[src/rtl/palette_ram.sv]
// Double-buffered colour palette: lookups read the front bank, writes fill the back bank,
// and a swap armed by swap_req takes effect at the next frame_start. Output is faded per channel.
module palette_ram #(
    parameter int INDEX_W = 3,
    parameter int CH_W    = 4
) (
    input  logic                 Clk,
    input  logic                 Reset,
    input  logic                 wr_en,
    input  logic [INDEX_W-1:0]   wr_addr,
    input  logic [3*CH_W-1:0]    wr_data,
    input  logic                 swap_req,
    input  logic                 frame_start,
    input  logic [CH_W-1:0]      fade_target,
    input  logic                 rd_valid,
    input  logic [INDEX_W-1:0]   palette_index,
    output logic [3*CH_W-1:0]    color,
    output logic                 color_valid,
    output logic                 active_bank,
    output logic                 swap_pending,
    output logic [CH_W-1:0]      fade_level
);

    localparam int DEPTH  = 2 ** INDEX_W;
    localparam int STAGES = 2;

    logic [3*CH_W-1:0] mem [0:1][0:DEPTH-1];
    logic [3*CH_W-1:0] s1_data;
    logic [3*CH_W-1:0] faded;
    logic [STAGES:1]   vld_pipe;
    logic              do_swap;

    // Reset table nibbles sit in the channel MSBs so wider channels keep the same hue.
    function automatic logic [3*CH_W-1:0] default_entry(input int idx);
        logic [11:0] nib;
        logic [CH_W-1:0] r, g, b;
        case (idx)
            0:       nib = 12'h8CF;
            1:       nib = 12'hB86;
            2:       nib = 12'hB74;
            3:       nib = 12'hA75;
            4:       nib = 12'h974;
            5:       nib = 12'h964;
            6:       nib = 12'h655;
            7:       nib = 12'h432;
            default: nib = 12'h000;
        endcase
        r = CH_W'(nib[11:8]) << (CH_W - 4);
        g = CH_W'(nib[7:4])  << (CH_W - 4);
        b = CH_W'(nib[3:0])  << (CH_W - 4);
        return {r, g, b};
    endfunction

    assign do_swap = frame_start && (swap_pending || swap_req);

    // Bank storage; the write target is the bank that is back before any swap at this edge.
    always_ff @(posedge Clk) begin
        if (Reset) begin
            for (int b = 0; b < 2; b++) begin
                for (int i = 0; i < DEPTH; i++) begin
                    mem[b][i] <= default_entry(i);
                end
            end
        end else if (wr_en) begin
            mem[~active_bank][wr_addr] <= wr_data;
        end
    end

    always_ff @(posedge Clk) begin
        if (Reset) begin
            active_bank  <= 1'b0;
            swap_pending <= 1'b0;
        end else if (do_swap) begin
            active_bank  <= ~active_bank;
            swap_pending <= 1'b0;
        end else if (swap_req) begin
            swap_pending <= 1'b1;
        end
    end

    always_ff @(posedge Clk) begin
        if (Reset) begin
            fade_level <= '0;
        end else if (frame_start) begin
            if (fade_level < fade_target) begin
                fade_level <= fade_level + 1'b1;
            end else if (fade_level > fade_target) begin
                fade_level <= fade_level - 1'b1;
            end
        end
    end

    // Saturating subtract per channel.
    always_comb begin
        faded = '0;
        for (int c = 0; c < 3; c++) begin
            if (s1_data[c*CH_W +: CH_W] > fade_level) begin
                faded[c*CH_W +: CH_W] = s1_data[c*CH_W +: CH_W] - fade_level;
            end
        end
    end

    always_ff @(posedge Clk) begin
        if (Reset) begin
            vld_pipe <= '0;
            s1_data  <= '0;
            color    <= '0;
        end else begin
            vld_pipe <= {vld_pipe[STAGES-1:1], rd_valid};
            if (rd_valid) begin
                s1_data <= mem[active_bank][palette_index];
            end
            if (vld_pipe[1]) begin
                color <= faded;
            end
        end
    end

    assign color_valid = vld_pipe[STAGES];

endmodule

[config.mk]
export PLATFORM = asap7
export DESIGN_NAME = palette_ram
export DESIGN_NICKNAME = d
export VERILOG_FILES = /design/src/rtl/palette_ram.sv
export SDC_FILE = /design/constraint.sdc
export NUM_CORES = 1
export LEC_CHECK = 0
export BUFFER_PORTS_ARGS = -buffer_cell BUFx3_ASAP7_75t_R
export CORE_UTILIZATION = 25
export CORNER = WC
export CTS_CLUSTER_DIAMETER = 25
export DETAILED_ROUTE_END_ITERATION = 7
export GPL_TIMING_DRIVEN = 0
export SYNTH_ARGS = -nofsm -noshare
export SYNTH_HDL_FRONTEND = slang
export SYNTH_SLANG_ARGS = --single-unit
[constraint.sdc]
# times in ps, capacitances in fF
create_clock -name Clk -period 650 [get_ports Clk]
set_input_delay 65 -clock Clk [delete_from_list [all_inputs] [get_ports Clk]]
set_output_delay 65 -clock Clk [all_outputs]
set_load 5 [all_outputs]
[asap7_excerpts/config.mk]
# From asap7/config.mk (excerpt)
# The design's config.mk overrides what is set with ?=.
export DONT_USE_CELLS          = *x1p*_ASAP7* *xp*_ASAP7*
export DONT_USE_CELLS          += SDF* ICG*
export PLACE_DENSITY ?= 0.60
export MIN_ROUTING_LAYER       ?= M2
export MIN_CLK_ROUTING_LAYER   ?= M4
export MAX_ROUTING_LAYER       ?= M7
[asap7_excerpts/tech.lef]
# From asap7/lef/asap7_tech_1x_201209.lef (excerpt)
LAYER M2
  TYPE ROUTING ;
  DIRECTION HORIZONTAL ;
  WIDTH 0.018 ;
  PITCH 0.045 0.036 ;
END M2
LAYER M3
  TYPE ROUTING ;
  DIRECTION VERTICAL ;
  PITCH 0.036 ;
  WIDTH 0.018 ;
END M3
LAYER M4
  TYPE ROUTING ;
  DIRECTION HORIZONTAL ;
  PITCH 0.048 ;
  WIDTH 0.024 ;
END M4
LAYER M5
  TYPE ROUTING ;
  DIRECTION VERTICAL ;
  PITCH 0.048 ;
  WIDTH 0.024 ;
END M5
LAYER M6
  TYPE ROUTING ;
  DIRECTION HORIZONTAL ;
  PITCH 0.064 ;
  WIDTH 0.032 ;
END M6
LAYER M7
  TYPE ROUTING ;
  DIRECTION VERTICAL ;
  PITCH 0.064 ;
  WIDTH 0.032 ;
  TYPE ROUTING ;
  DIRECTION VERTICAL ;
END M7
# From asap7/lef/asap7sc7p5t_28_R_1x_220121a.lef (excerpt)
SITE asap7sc7p5t
  CLASS CORE ;
  SIZE 0.054 BY 0.270 ;
END asap7sc7p5t
[asap7_excerpts/setRC.tcl]
# From asap7/setRC.tcl (excerpt)
# kohm/um and fF/um, for estimates until the routed wires are extracted.
set_layer_rc -layer M2 -resistance 4.62311E-02 -capacitance 1.84542E-01
set_layer_rc -layer M3 -resistance 3.63251E-02 -capacitance 1.53955E-01
set_layer_rc -layer M4 -resistance 2.03083E-02 -capacitance 1.89434E-01
set_layer_rc -layer M5 -resistance 1.93005E-02 -capacitance 1.71593E-01
set_layer_rc -layer M6 -resistance 1.18619E-02 -capacitance 1.76146E-01
set_layer_rc -layer M7 -resistance 1.25311E-02 -capacitance 1.47030E-01
set_wire_rc -signal -resistance 3.23151E-02 -capacitance 1.73323E-01
set_wire_rc -clock -resistance 5.13971E-02 -capacitance 1.44549E-01
[asap7_excerpts/cells.lib]
/* Excerpt of the cell library that the flow read, with its values unchanged. It holds, for a
   selection of cell families, the type with the most total area after synthesis of run 1. Some
   cells of the worst setup path after layout of run 1 are included. Some of that path's arcs have
   their delay table, with only the index points near the path's slews and loads. The other tables
   are samples, cut to their first index points. Units and nominal conditions, the same in each
   file, are given once. Everything else is left out. */
/* asap7/lib/NLDM/asap7sc7p5t_INVBUF_RVT_SS_nldm_220122.lib.gz */
library (asap7sc7p5t_INVBUF_RVT_SS_nldm_211120) {
  delay_model : table_lookup;
  capacitive_load_unit (1,ff);
  leakage_power_unit : "1pW";
  time_unit : "1ps";
  voltage_unit : "1V";
  nom_temperature : 100;
  nom_voltage : 0.63;
  operating_conditions (PVT_0P63V_100C) {
    process : 1;
    temperature : 100;
    voltage : 0.63;
  }
  lu_table_template (delay_template_7x7_x1) {
    variable_1 : input_net_transition;
    variable_2 : total_output_net_capacitance;
  }
  cell (BUFx2_ASAP7_75t_R) {
    area : 0.0729;
    pin (Y) {
      direction : output;
      function : "A";
      timing () {
        related_pin : "A";
        timing_sense : positive_unate;
        timing_type : combinational;
        cell_rise (delay_template_7x7_x1) {
          index_1 ("40, 80, 160");
          index_2 ("1.44, 2.88, 5.76");
          values ( \
            "36.702, 41.9959, 51.6744", \
            "46.8935, 52.3365, 62.1418", \
            "60.9308, 66.7068, 76.5867" \
          );
        }
      }
    }
    pin (A) {
      direction : input;
      capacitance : 0.5065;
    }
  }
  cell (INVx1_ASAP7_75t_R) {
    area : 0.04374;
    leakage_power () {
      value : 707.158;
    }
    pin (Y) {
      direction : output;
      function : "!A";
    }
    pin (A) {
      direction : input;
      capacitance : 0.578766;
    }
  }
}
/* asap7/lib/NLDM/asap7sc7p5t_OA_RVT_SS_nldm_211120.lib.gz */
library (asap7sc7p5t_OA_RVT_SS_nldm_211120) {
  lu_table_template (delay_template_7x7_x1) {
    variable_1 : input_net_transition;
    variable_2 : total_output_net_capacitance;
  }
  cell (OA21x2_ASAP7_75t_R) {
    area : 0.10206;
    leakage_power () {
      value : 2495.68;
    }
    pin (Y) {
      direction : output;
      function : "(A1 * B) + (A2 * B)";
      timing () {
        related_pin : "A2";
        timing_sense : positive_unate;
        timing_type : combinational;
        cell_rise (delay_template_7x7_x1) {
          index_1 ("10, 20, 40");
          index_2 ("1.44, 2.88");
          values ( \
            "31.1378, 36.9426", \
            "34.4244, 40.1702", \
            "40.7443, 46.4653" \
          );
        }
      }
    }
    pin (A1) {
      direction : input;
      capacitance : 0.513005;
    }
    pin (A2) {
      direction : input;
      capacitance : 0.542924;
    }
    pin (B) {
      direction : input;
      capacitance : 0.531608;
    }
  }
}
/* asap7/lib/NLDM/asap7sc7p5t_SEQ_RVT_SS_nldm_220123.lib */
library (asap7sc7p5t_SEQ_RVT_SS_nldm_220123) {
  lu_table_template (delay_template_7x7) {
    variable_1 : input_net_transition;
    variable_2 : total_output_net_capacitance;
  }
  power_lut_template (passive_power_template_7x1) {
    variable_1 : input_transition_time;
  }
  cell (DFFHQNx1_ASAP7_75t_R) {
    area : 0.2916;
    leakage_power () {
      value : 3148.24;
    }
    pin (QN) {
      direction : output;
      function : "IQN";
      timing () {
        related_pin : "CLK";
        timing_sense : non_unate;
        timing_type : rising_edge;
        cell_rise (delay_template_7x7) {
          index_1 ("20, 40");
          index_2 ("2.88, 5.76, 11.52");
          values ( \
            "94.5251, 115.641, 153.635", \
            "101.323, 122.435, 160.434" \
          );
        }
      }
    }
    pin (CLK) {
      direction : input;
      capacitance : 0.446638;
      internal_power () {
        when : "(!D * !QN)";
        fall_power (passive_power_template_7x1) {
          index_1 ("5, 10, 20");
          values ( \
            "0.451302, 0.449199, 0.445102" \
          );
        }
      }
    }
    pin (D) {
      direction : input;
      capacitance : 0.524726;
    }
    ff (IQN,IQNN) {
      clocked_on : "CLK";
      next_state : "!D";
    }
  }
}
/* asap7/lib/NLDM/asap7sc7p5t_SIMPLE_RVT_SS_nldm_211120.lib.gz */
library (asap7sc7p5t_SIMPLE_RVT_SS_nldm_211120) {
  lu_table_template (delay_template_7x7_x1) {
    variable_1 : input_net_transition;
    variable_2 : total_output_net_capacitance;
  }
  power_lut_template (power_template_7x7_x1) {
    variable_1 : input_transition_time;
    variable_2 : total_output_net_capacitance;
  }
  cell (AND3x2_ASAP7_75t_R) {
    area : 0.10206;
    pin (Y) {
      direction : output;
      function : "(A * B * C)";
      timing () {
        related_pin : "C";
        timing_sense : positive_unate;
        timing_type : combinational;
        cell_rise (delay_template_7x7_x1) {
          index_1 ("20, 40, 80");
          index_2 ("1.44, 2.88, 5.76");
          values ( \
            "44.7684, 51.4141, 62.4758", \
            "48.6515, 55.1477, 66.2", \
            "55.4782, 62.2038, 73.385" \
          );
        }
      }
    }
    pin (A) {
      direction : input;
      capacitance : 0.548068;
    }
    pin (B) {
      direction : input;
      capacitance : 0.509482;
    }
    pin (C) {
      direction : input;
      capacitance : 0.542222;
    }
  }
  cell (NAND2x1_ASAP7_75t_R) {
    area : 0.08748;
    leakage_power () {
      value : 1019.9;
    }
    pin (Y) {
      direction : output;
      function : "(!A) + (!B)";
      timing () {
        related_pin : "B";
        timing_sense : negative_unate;
        timing_type : combinational;
        cell_fall (delay_template_7x7_x1) {
          index_1 ("20, 40, 80");
          index_2 ("0.72, 1.44");
          values ( \
            "13.6523, 17.3212", \
            "17.6222, 22.6604", \
            "22.5577, 29.4689" \
          );
        }
      }
      internal_power () {
        related_pin : "B";
        rise_power (power_template_7x7_x1) {
          index_1 ("5, 10");
          index_2 ("0.72, 1.44, 2.88");
          values ( \
            "0.154834, 0.159677, 0.1632", \
            "0.148475, 0.154539, 0.158739" \
          );
        }
      }
    }
    pin (A) {
      direction : input;
      capacitance : 0.924899;
    }
    pin (B) {
      direction : input;
      capacitance : 0.924444;
    }
  }
  cell (OR3x1_ASAP7_75t_R) {
    area : 0.08748;
    leakage_power () {
      value : 1201.74;
    }
    pin (Y) {
      direction : output;
      function : "(A) + (B) + (C)";
    }
    pin (A) {
      direction : input;
      capacitance : 0.549179;
    }
    pin (B) {
      direction : input;
      capacitance : 0.510903;
    }
    pin (C) {
      direction : input;
      capacitance : 0.511424;
    }
  }
  cell (OR5x1_ASAP7_75t_R) {
    area : 0.11664;
    pin (Y) {
      direction : output;
      function : "(A) + (B) + (C) + (D) + (E)";
      timing () {
        related_pin : "E";
        timing_sense : positive_unate;
        timing_type : combinational;
        cell_fall (delay_template_7x7_x1) {
          index_1 ("20, 40");
          index_2 ("0.72, 1.44");
          values ( \
            "73.7134, 80.7947", \
            "76.7967, 83.8743" \
          );
        }
      }
    }
    pin (A) {
      direction : input;
      capacitance : 0.483058;
    }
    pin (B) {
      direction : input;
      capacitance : 0.434739;
    }
    pin (C) {
      direction : input;
      capacitance : 0.433194;
    }
    pin (D) {
      direction : input;
      capacitance : 0.434474;
    }
    pin (E) {
      direction : input;
      capacitance : 0.47167;
    }
  }
}
* After elaboration in Yosys (flattened, before gate mapping)
Memory sizes are Yosys's and may differ from the RTL's. A register that Yosys moved wholly into a read port is not among the register bits.
Index checks and enable logic that the tools add are counted.
** Operators by class
- Add/sub/neg operators :: 5
- Order comparisons :: 8
- Muxes and demuxes :: 20
- Bitwise operators :: 3
- Reduce and logical (&&, ||, !) cells :: 7
** Operators by type and width (count)
- $mux W96 :: 3
- $reduce_or A96 Y1 :: 1
- $bmux W12 S3 :: 1
- $demux W12 S3 :: 1
- $mux W12 :: 3
- $mux W4 :: 5
- $gt A4 B4 Y1 :: 4
- $sub A4 B4 Y4 :: 3
- $ge A4 B4 Y1 const B :: 2
- $not A3 Y4 :: 2
- $mux W1 :: 7
- $add A4 B1 Y4 const B :: 1
- $lt A4 B1 Y1 const B :: 1
- $lt A4 B4 Y1 :: 1
- $sub A4 B1 Y4 const B :: 1
- $logic_and A1 B1 Y1 :: 2
- $reduce_and A2 Y1 :: 1
- $reduce_bool A2 Y1 :: 1
- $reduce_or A2 Y1 :: 1
- $logic_or A1 B1 Y1 :: 1
- $not A1 Y1 :: 1
** Storage, ports and cells
- Flip-flop bits (word level) :: 32
- RAM bits :: 192
- Input port bits :: 28
- Memories kept :: 1
** Memories
- mem :: depth 2, width 96, read ports 1, clocked after Yosys merged registers in 1, wr ports 2, RTL line 27 : logic [3*CH_W-1:0] mem [0:1][0:DEPTH-1];

* Longest topological paths before layout
Gate-level depths: netlist of run 1.
- Word-level depth :: 8
- Mapped depth :: 12
- Gate-level depth less buffers :: 10

* Worst setup path after synthesis of run 1
No wires, ideal clock.
- Path kind :: register to register
- Start :: register fade_level[1]
- End :: register fade_level[3]
- Data arrival time :: 591.8 ps
- Required time :: 620.8 ps
- Path slack :: 29.0 ps
- Cell stages (with the launch flop) :: 13
- Buffers on the path :: 2
- Cell sequence :: DFFHQNx1 > BUFx3 > OA211x2 > OR4x1 > AND2x2 > INVx1 > FAx1 > BUFx2 > NAND2x1 > OR5x1 > OA211x2 > OAI21x1 > AND3x2
** Between the ends
- Cells in the longest elaborated chain, start to end :: 3
- Elaborated cells between the ends (all ways) :: 8
** RTL lines
- start, declared :: RTL line 21 : output logic [CH_W-1:0] fade_level
- start signal, assigned :: RTL line 86 : fade_level <= fade_level + 1'b1;
- start signal, assigned :: RTL line 88 : fade_level <= fade_level - 1'b1;
- $sub A4 B1 Y4, or another cell as far along :: RTL line 88
- $mux W4 / $reduce_bool A2 Y1 (equally long branches)
- $mux W4 / $reduce_and A2 Y1 (equally long branches)
Several ways; a longest one is shown, not always the timed one. The select of a mux whose other input is x is not followed.
A chain may end at the register's enable or synchronous reset.

* Worst setup path after layout of run 1
- Start :: register fade_level[2]
- End :: register fade_level[3]
Same word-level chain as after synthesis.

* Use of the excerpt's cells after synthesis of run 1
** Cells by type
- DFFHQNx1 :: count 225, area 65.610 um^2
- NAND2x1 :: count 175, area 15.309 um^2
- OR3x1 :: count 164, area 14.347 um^2
- OA21x2 :: count 123, area 12.553 um^2
- INVx1 :: count 150, area 6.561 um^2
- BUFx2 :: count 87, area 6.342 um^2
- OR5x1 :: count 6, area 0.700 um^2
- AND3x2 :: count 2, area 0.204 um^2
- types not in the excerpt (24) :: count 410, area 44.906 um^2
- total :: count 1342, area 166.533 um^2

* Cell delays on the worst setup path of the routed design of run 1
Loads are pin plus wire capacitance. Wire resistance can move a delay away from a plain table lookup.
** Start of the path
- Path kind :: register to register
- Clock arrival at the launching flip-flop :: 120.3 ps
** Arcs
- DFFHQNx1 :: pins CLK -> QN, edge in and out rise -> rise, input wire delay 0.0 ps, input transition 21.6 ps, load 4.34 fF, cell delay 105.6 ps
- BUFx3 :: pins A -> Y, edge in and out rise -> rise, input wire delay 0.2 ps, input transition 80.8 ps, load 8.54 fF, cell delay 60.3 ps
- OA21x2 :: pins A1 -> Y, edge in and out rise -> rise, input wire delay 0.5 ps, input transition 49.1 ps, load 1.19 fF, cell delay 43.0 ps
- OA21x2 :: pins A2 -> Y, edge in and out rise -> rise, input wire delay 0.1 ps, input transition 17.9 ps, load 2.28 fF, cell delay 37.0 ps
- AND2x2 :: pins B -> Y, edge in and out rise -> rise, input wire delay 0.2 ps, input transition 25.9 ps, load 0.68 fF, cell delay 31.7 ps
- INVx1 :: pins A -> Y, edge in and out rise -> fall, input wire delay 0.1 ps, input transition 14.5 ps, load 1.55 fF, cell delay 15.6 ps
- FAx1 :: pins CI -> CON, edge in and out fall -> rise, input wire delay 0.1 ps, input transition 19.5 ps, load 0.61 fF, cell delay 30.4 ps
- BUFx2 :: pins A -> Y, edge in and out rise -> rise, input wire delay 0.0 ps, input transition 59.8 ps, load 5.62 fF, cell delay 56.1 ps
- NAND2x1 :: pins B -> Y, edge in and out rise -> fall, input wire delay 0.9 ps, input transition 47.5 ps, load 0.73 fF, cell delay 18.6 ps
- OR5x1 :: pins E -> Y, edge in and out fall -> fall, input wire delay 0.1 ps, input transition 20.1 ps, load 0.43 fF, cell delay 70.8 ps
- OA211x2 :: pins B -> Y, edge in and out fall -> fall, input wire delay 0.0 ps, input transition 22.4 ps, load 1.86 fF, cell delay 60.1 ps
- OAI21x1 :: pins A2 -> Y, edge in and out fall -> rise, input wire delay 0.2 ps, input transition 26.5 ps, load 0.65 fF, cell delay 19.8 ps
- AND3x2 :: pins C -> Y, edge in and out rise -> rise, input wire delay 0.1 ps, input transition 25.7 ps, load 0.56 fF, cell delay 41.8 ps
** End of the path
- Data arrival time :: 713.8 ps
- Required time :: 753.6 ps
- Path slack :: 39.9 ps

==> impl_metrics.ini, run 1 <==
[timing]
fin_tns_setup_ps = 0
timing.final.crit_share_pct = 93.9
setup_violations = 0
finClkSkew_ps = 13.9
tightest_slew_ps = 218
maxSlewViolCount = 0
maxSlewHeadroom_pct = 31.8
fin_crit_ps = 610
hold_viol_final = 0
fmax_mhz = 1640
rsz0062_at_grt = no

[yosys]
yosys-top-cells-count = DFFHQNx1 (225), NAND2x1 (175), OR3x1 (164), INVx1 (150), OA21x2 (123)
syn-cell-area_um2 = 167
synth.area.top_cells = DFFHQNx1 (39%), NAND2x1 (9.2%), OR3x1 (8.6%)
syn_nets = 1377
synthFlopType = DFFHQNx1
synth_cells = 1342
synth_seq_cells = 225
async_flop_share_pct = 0
synth_cell_type_count = 32
yosysTopAreaCellShare_pct = 39.4
syn_area_per_cell_um2 = 0.124
synth_most_common_cell = DFFHQNx1
ys_seq_area_share_pct = 39.4
post-synth-top-area-cell = DFFHQNx1
yosys_warnings = 1

[finish]
layout-drive-gt1-share_pct = 33.7
diodes = 0
layout.nets = 1442
utilization_pct = 27.7
syn2layout_area_growth_pct = 10.0

[min_path]
hold_path_class = in -> reg

[clocking]
clk_pin_slew_ps = 22
clock_latency_ps = 125
cts_buffers = 15
clk_path_buf_depth = 3
htreeDepth = 1
cts_tree = built
ctsRootBufferMaster = BUFx8
clock_sinks = 225

[power]
seq_power_share_pct = 46.7
p_comb_share_pct = 19.7
switchingPower_mw = 0.206
p_per_area_nw_per_um2 = 4110
swShare_pct = 27.4
intPower_mw = 0.543
power_frac_clock_pct = 33.6
vdd_drop_max_uv = 1760
p_leak_nw = 2270

[placed_design]
place_congestion = 0.620
hpwl_um = 3630
portBuffers = 41

[worst_setup_path]
worstSetupEndpointType = flop
critPathKind = reg -> reg
crit_arrival_ps = 714
required_ps = 754
cp_max_fo = 10
cp-start-kind = flop

[floorplanning]
core-area_um2 = 661
start_util_pct = 25.2
die_x_um = 27.8
std_cell_rows = 95
dieArea_um2 = 773
chipHeight_um = 27.8
io_pins = 47

[route]
dr_wl_m3_um = 2310
ant_nets = 0
drtPass1Iterations = 4
drc = 0
wire_per_inst_um = 2.95
drtIter0Drc = 336
wl_m2_um = 1970
via_per_inst = 7.64
m4WireLength_um = 496
route.vias.total = 12600
routed_wl_um = 4880

[grt]
grt_pass1_wl_um = 6880
grt_overflow_total = 0
grt_use_total_pct = 7.39
grt_start_max_net_pins = 21
grt_pass1_vias = 10800

[run]
drv_cap = 0

[run_status]
status = finished, final reports clean
what timing repair did:
action / in CTS / in global routing
setup buffers: 1 / 0
endpoints found under the setup margin: 2 / 1
resized for setup: 0 / 1
endpoints found under the hold margin: 10 / 0
hold buffers: 6 / 0
per-layer routing:
layer	track usage (%)	vias to the layer above	part of all wire [%]
M7	0	-	0
M6	0	0	0
M5	1.16	2	2.0
M4	1.91	56	10
M3	14.7	797	47
M2	18.1	7160	40
M1	-	4606	-
cell type report:
class                           count  area [um2]
Sequential cell                   225        65.6
Inverter                          151        6.63
Buffer                            110        8.51
Tap cell                          238        6.94
Timing Repair Buffer               48        4.10
Fill cell                        2966         478
Multi-Input combinational cell    856        85.8
Clock buffer                       23        5.45
Clock inverter                      1       0.146
sequential cells by signal, indices dropped and copies added, names as in the netlist, named ones only:
register / flops
active_bank: 1
color: 12
fade_level: 4
mem: 192
s1_data: 12
swap_pending: 1
vld_pipe: 2
placed cells by master, fill, tap and decap left out, types with 17 or more instances in the layout:
cell type / instances
OR2x2: 17
OA21x2: 123
INVx1: 150
OAI21x1: 59
OA211x2: 97
NAND2x1: 175
AND2x2: 36
NOR2x1: 33
BUFx3: 61
AND3x1: 25
OR3x1: 164
DFFHQNx1: 225
AO21x1: 57
BUFx2: 97
cell families (layout without fill, tap and decap cells):
kind of cell             after synthesis  after routing  synth area share, %
flip-flops                           225            225                 39.4
XOR/XNOR                              14             14                 1.35
buffers and inverters                261            333                 9.09
AND/OR/NAND/NOR                      468            468                 24.8
adder cells (fa/ha/maj)                8              8                0.937
AO/OA/AOI/OAI                        366            366                 24.4
worst paths after layout:
check | cells after the start | slack [ps] | endpoint | from
worst min-delay path | 3 | 5 | vld_pipe[1] | rd_valid
worst max register to register | 12 | 40 | fade_level[3] | fade_level[2]
worst max-delay path | 12 | 40 | fade_level[3] | fade_level[2]
worst min register to register | 1 | 81 | mem[1][77] | mem[1][77]
metrics by stage:
step / instances / total power, mW / setup slack [ps] / cell area (um2) / hold slack [ps]
4_1_cts: 1652 / 0.752 / 23.7 / 183 / 2.36
2_1_floorplan: 1342 / 0.476 / 29.0 / 167 / 76.0
3_3_place_gp: 1621 / 0.506 / 2.06 / 177 / 79.6
5_1_grt: 1652 / 0.768 / 13.6 / 183 / 3.05
3_5_place_dp: 1621 / 0.507 / -6.09 / 177 / 79.4
6_report: 1652 / 0.752 / 39.9 / 183 / 5.16
critical path, cell delays in order, from the launching register on:
cell,delay (ps)
DFFHQNx1,106
BUFx3,60
OA21x2,43
OA21x2,37
AND2x2,32
INVx1,16
FAx1,30
BUFx2,56
NAND2x1,19
OR5x1,71
OA211x2,60
OAI21x1,20
AND3x2,42
power groups by stage:
| stage | registers [mW] | clock network, mW | logic, mW |
|---|---|---|---|
| finish | 0.351 | 0.253 | 0.148 |
| global route | 0.352 | 0.263 | 0.154 |
| CTS | 0.352 | 0.253 | 0.147 |
| detailed placement | 0.362 | 0 | 0.145 |
| global placement | 0.362 | 0 | 0.144 |
| floorplan | 0.360 | 0 | 0.116 |
No activity file was read; power rests on OpenSTA's default activity.
==> run 2: changes to the inputs <==
- PLACE_DENSITY_LB_ADDON: unset -> 0.08
==> run 2 against run 1 <==
  * Fmax decreased by 3.0%
  * Non-clock buffer count increased by 2
  * Register-to-register slack got worse by 19 ps
  * Final cell count increased by 0.30%
  * Critical endpoint is now fade_level[2]
==> impl_metrics.ini, run 2 (same netlist as run 1, synthesis figures left out) <==
[run_status]
status = finished, final reports clean

[floorplanning]
std_cell_rows = 95
chipHeight_um = 27.8
dieArea_um2 = 773
io_pins = 47
start_util_pct = 25.2
die_x_um = 27.8
core-area_um2 = 661

[timing]
hold_viol_final = 0
fin_tns_setup_ps = 0
timing.final.crit_share_pct = 96.8
setup_violations = 0
maxSlewViolCount = 0
worst_slack_ps = 20.8
maxSlewHeadroom_pct = 34.7
rsz0062_at_grt = no
fmax_mhz = 1590
finClkSkew_ps = 13.6
tightest_slew_ps = 209
fin_crit_ps = 629

[finish]
largest_register = mem
layout_commonest_cell = DFFHQNx1
syn2layout_area_growth_pct = 10.7
largestRegisters = mem (192), color (12), s1_data (12)
diodes = 0
layout.nets = 1445
final_cell_mix = DFFHQNx1 (224), NAND2x1 (175), OR3x1 (164)
largest_reg_flops = 192
layout-drive-gt1-share_pct = 34.0

[power]
p_per_area_nw_per_um2 = 4300
switchingPower_mw = 0.217
power_frac_clock_pct = 36.5
p_comb_share_pct = 19.1
swShare_pct = 27.4
intPower_mw = 0.573
p_leak_nw = 2300
vdd_drop_max_uv = 2090
seq_power_share_pct = 44.4

[grt]
grt_use_total_pct = 8.90
grt_pass1_vias = 10800
grt_pass1_wl_um = 7910
grt_overflow_total = 0
grt_start_max_net_pins = 21

[route]
wl_m2_um = 2590
drtIter0Drc = 276
wire_per_inst_um = 3.50
dr_wl_m3_um = 2790
via_per_inst = 7.50
ant_nets = 0
route.vias.total = 12400
routed_wl_um = 5800
drtPass1Iterations = 5
drc = 0
m4WireLength_um = 327

[worst_setup_path]
required_ps = 768
cp-start-kind = flop
cp_max_fo = 7
crit_arrival_ps = 747
critPathKind = reg -> reg
worstSetupEndpointType = flop

[clocking]
cts_tree = built
clock_latency_ps = 125
clk_path_buf_depth = 3
htreeDepth = 1
cts_buffers = 16
clock_sinks = 225
ctsRootBufferMaster = BUFx8
clk_pin_slew_ps = 23

[run]
drv_cap = 0

[placed_design]
portBuffers = 41
place_congestion = 0.580
post-place-ws_ps = -8.31
hpwl_um = 4300

[min_path]
hold_path_class = in -> reg
-- run 2: cell count changes in the layout (fill, tap and decap cells not counted), sizes merged --
cell / previous run / this run
BUF: 181 / 185
INV: 152 / 153
-- run 2: critical path, cell delays in order (launching register included) --
cell and delay (ps):
DFFHQNx2 109, BUFx3 51, OA211x2 58, OR4x1 79, AND2x2 44, INVx1 18
FAx1 26, BUFx2 53, OA211x2 67, AND2x2 33, OR4x1 57, AND3x2 28
-- run 2: per-layer routing --
metal,GRT usage [%],part of all wire [%],vias up
M2,22.2,45,7215
M1,-,-,4614
M4,1.70,5.6,68
M7,0,0,-
M3,18.1,48,524
M6,0,0,0
M5,1.09,1.7,0
-- run 2: path summary, 6_finish.rpt --
kind | from | endpoint | slack, ps | cells after the start
hold reg to reg | mem[1][77] | mem[1][77] | 79 | 1
hold / removal | wr_data[0] | mem[0][48] | 13 | 3
setup reg to reg | fade_level[1] | fade_level[2] | 21 | 11
setup / recovery | fade_level[1] | fade_level[2] | 21 | 11
-- run 2: area by class of cell --
class	count	area [um2]
Timing Repair Buffer	50	4.24
Multi-Input combinational cell	856	85.8
Buffer	110	8.51
Inverter	151	6.63
Fill cell	3104	476
Tap cell	238	6.94
Sequential cell	225	65.6
Clock inverter	2	0.146
Clock buffer	25	6.53
-- run 2: power groups by stage --
stage	sequential, mW	combinational (mW)	clock [mW]
after floorplan	0.360	0.116	0
after global placement	0.362	0.151	0
after detailed placement	0.362	0.151	0
after CTS	0.352	0.152	0.294
after global routing	0.352	0.159	0.304
final	0.352	0.151	0.289
-- run 2: metrics by stage --
stage | power (mW) | utilization, % | cell area [um2] | hold slack (ps) | cells
2_1_floorplan | 0.476 | - | 167 | 76.0 | 1342
3_3_place_gp | 0.513 | 26.8 | 177 | 79.6 | 1621
3_5_place_dp | 0.513 | 26.8 | 177 | 79.2 | 1621
4_1_cts | 0.798 | 27.9 | 184 | 8.76 | 1655
5_1_grt | 0.815 | 27.9 | 184 | 7.45 | 1657
6_report | 0.793 | 27.9 | 184 | 13.0 | 1657
-- run 2: what timing repair did --
action,4_1_cts,5_1_grt
endpoints found under the setup margin,2,2
hold buffers,7,0
gates cloned,0,0
endpoints found under the hold margin,9,0
resized for setup,1,1
setup buffers,0,2
==> run 3: changes to the inputs <==
- CTS_BUF_LIST: unset -> BUFx2_ASAP7_75t_R
==> run 3 against run 2 <==
  * Combinational power rose by 3%
  * Hold slack improved by 14 ps
  * Global-route usage rose by 0.23 points
  * Fmax rose by 2.2%
  * Worst setup slack improved by 14 ps
  * Flip-flop and latch count did not move
  * Clock skew rose by 3.3 ps
  * First-iteration DRC count rose by 4.0%
  * Die area did not move
  * Critical path type unchanged
==> impl_metrics.ini, run 3 (same netlist as run 1, synthesis figures left out) <==
[placed_design]
post-place-ws_ps = -8.31
portBuffers = 41
dpl_cell_area_um2 = 177
hpwl_um = 4300
place_congestion = 0.580

[power]
p_per_area_nw_per_um2 = 3840
vdd_drop_max_uv = 881
p_leak_nw = 2280
total_power_mw = 0.717

[grt]
grt_pass1_wl_um = 8080
grt_pass1_vias = 11200
grt_use_total_pct = 9.13
grt_overflow_total = 0
grt_start_max_net_pins = 12

[clocking]
clock_sinks = 225
clk_pin_slew_ps = 39
clock_latency_ps = 161
cts_tree = built
ctsRootBufferMaster = BUFx2
htreeDepth = 2
cts_buffers = 46
clk_path_buf_depth = 3

[floorplanning]
dieArea_um2 = 773
die_x_um = 27.8
io_pins = 47
std_cell_rows = 95
chipHeight_um = 27.8
core-area_um2 = 661
start_util_pct = 25.2

[worst_setup_path]
required_ps = 784
cpMaxStageDelayCell = DFFHQNx2
crit_arrival_ps = 750
critPathKind = reg -> reg
cp_slowest_stage_delay_ps = 99
path_depth = 12
cp_top_family = simple AND/OR/NAND/NOR gates
cp-start-kind = flop
cp_num_buf_inv = 3
worstRegToRegCells = 12
worstSetupEndpointType = flop
crit_chain = BUFx3 -> OA211x2 -> OR4x1 -> AND2x2 -> INVx1 -> FAx1 -> BUFx2 -> AND2x2 -> AOI22x1 -> OA211x2 -> OR3x1 -> AND3x2
cp_max_fo = 7

[timing]
worst_slack_ps = 34.4
fin_tns_setup_ps = 0
timing.final.crit_share_pct = 94.7
maxSlewHeadroom_pct = 30.8
finClkSkew_ps = 16.8
fmax_mhz = 1620
tightest_slew_ps = 221
fin_crit_ps = 616
maxSlewViolCount = 0
hold_viol_final = 0
rsz0062_at_grt = no
setup_violations = 0

[min_path]
hold_depth = 4
hold_path_class = in -> reg

[finish]
final_cell_mix = DFFHQNx1 (224), BUFx2 (208), NAND2x1 (175)
largest_reg_flops = 192
largestRegisters = mem (192), color (12), s1_data (12)
syn2layout_area_growth_pct = 12.0
layout_commonest_cell = DFFHQNx1
layout-drive-gt1-share_pct = 38.2
utilization_pct = 28.2
diodes = 0
layout.nets = 1519
final_area_um2 = 186
largest_register = mem

[route]
routed_wl_um = 5930
drtPass1Iterations = 4
drtIter0Drc = 287
drc = 0
wire_per_inst_um = 3.39
ant_nets = 0
route.vias.total = 13100
via_per_inst = 7.47

[run]
drv_cap = 0

[run_status]
status = finished, final reports clean
run 3: changes by cell type in the layout (fill, tap and decap cells not counted):
cell / before / now
BUFx2: 97 / 208
BUFx16f: 14 / 0
INVx2: 0 / 10
BUFx10: 4 / 0
BUFx8: 3 / 0
INVx3: 3 / 1
BUFx24: 1 / 0
BUFx3: 61 / 60
BUFx4f: 4 / 3
run 3: final timing paths:
kind              slack [ps]           from            end
setup / recovery          34  fade_level[1]  fade_level[3]
hold / removal            27     wr_data[8]      mem[1][8]
setup reg to reg          34  fade_level[1]  fade_level[3]
hold reg to reg           79     mem[1][77]     mem[1][77]
run 3: layout make-up:
class                           count  area [um2]
Tap cell                          238        6.94
Inverter                          151        6.63
Timing Repair Buffer               94        7.45
Multi-Input combinational cell    856        85.8
Buffer                            110        8.50
Fill cell                        3189         474
Clock inverter                     10       0.583
Clock buffer                       68        4.96
Sequential cell                   225        65.6
run 3: timing repair:
item	in CTS	in global routing
endpoints found under the setup margin	2	1
setup buffers	1	2
hold buffers	42	8
hold endpoints to repair	67	21
gates resized for setup	1	0
run 3: stage by stage:
step | hold slack (ps) | std cells
floorplan | 76.0 | 1342
detailed placement | 79.2 | 1621
global placement | 79.6 | 1621
CTS | 0.320 | 1742
finish | 26.5 | 1752
global route | 1.75 | 1752
run 3: tightest hold or removal path: cells and delay by family:
kind                   cells  cell delay [ps]
buffers and inverters      2               55
AOI/OAI and AO/OA          1               40
and+or+nand+nor            1               45
run 3: report_power, final:
part / internal (mW) / total, mW / switching (mW)
registers: 0.339 / 0.349 / 0.00889
logic: 0.0692 / 0.156 / 0.0849
clock network: 0.0832 / 0.212 / 0.129
total: 0.492 / 0.717 / 0.223
run 3: metal layers:
metal | wire length [um] | GRT usage (%) | part of all wire (%) | up-vias
M6 | 0 | 0 | 0 | 2
M5 | 129 | 1.71 | 2.2 | 6
M7 | 1 | 0 | 0.017 | -
M2 | 2640 | 22.7 | 44 | 7606
M3 | 2800 | 18.1 | 47 | 563
M1 | - | - | - | 4783
M4 | 366 | 1.86 | 6.2 | 120
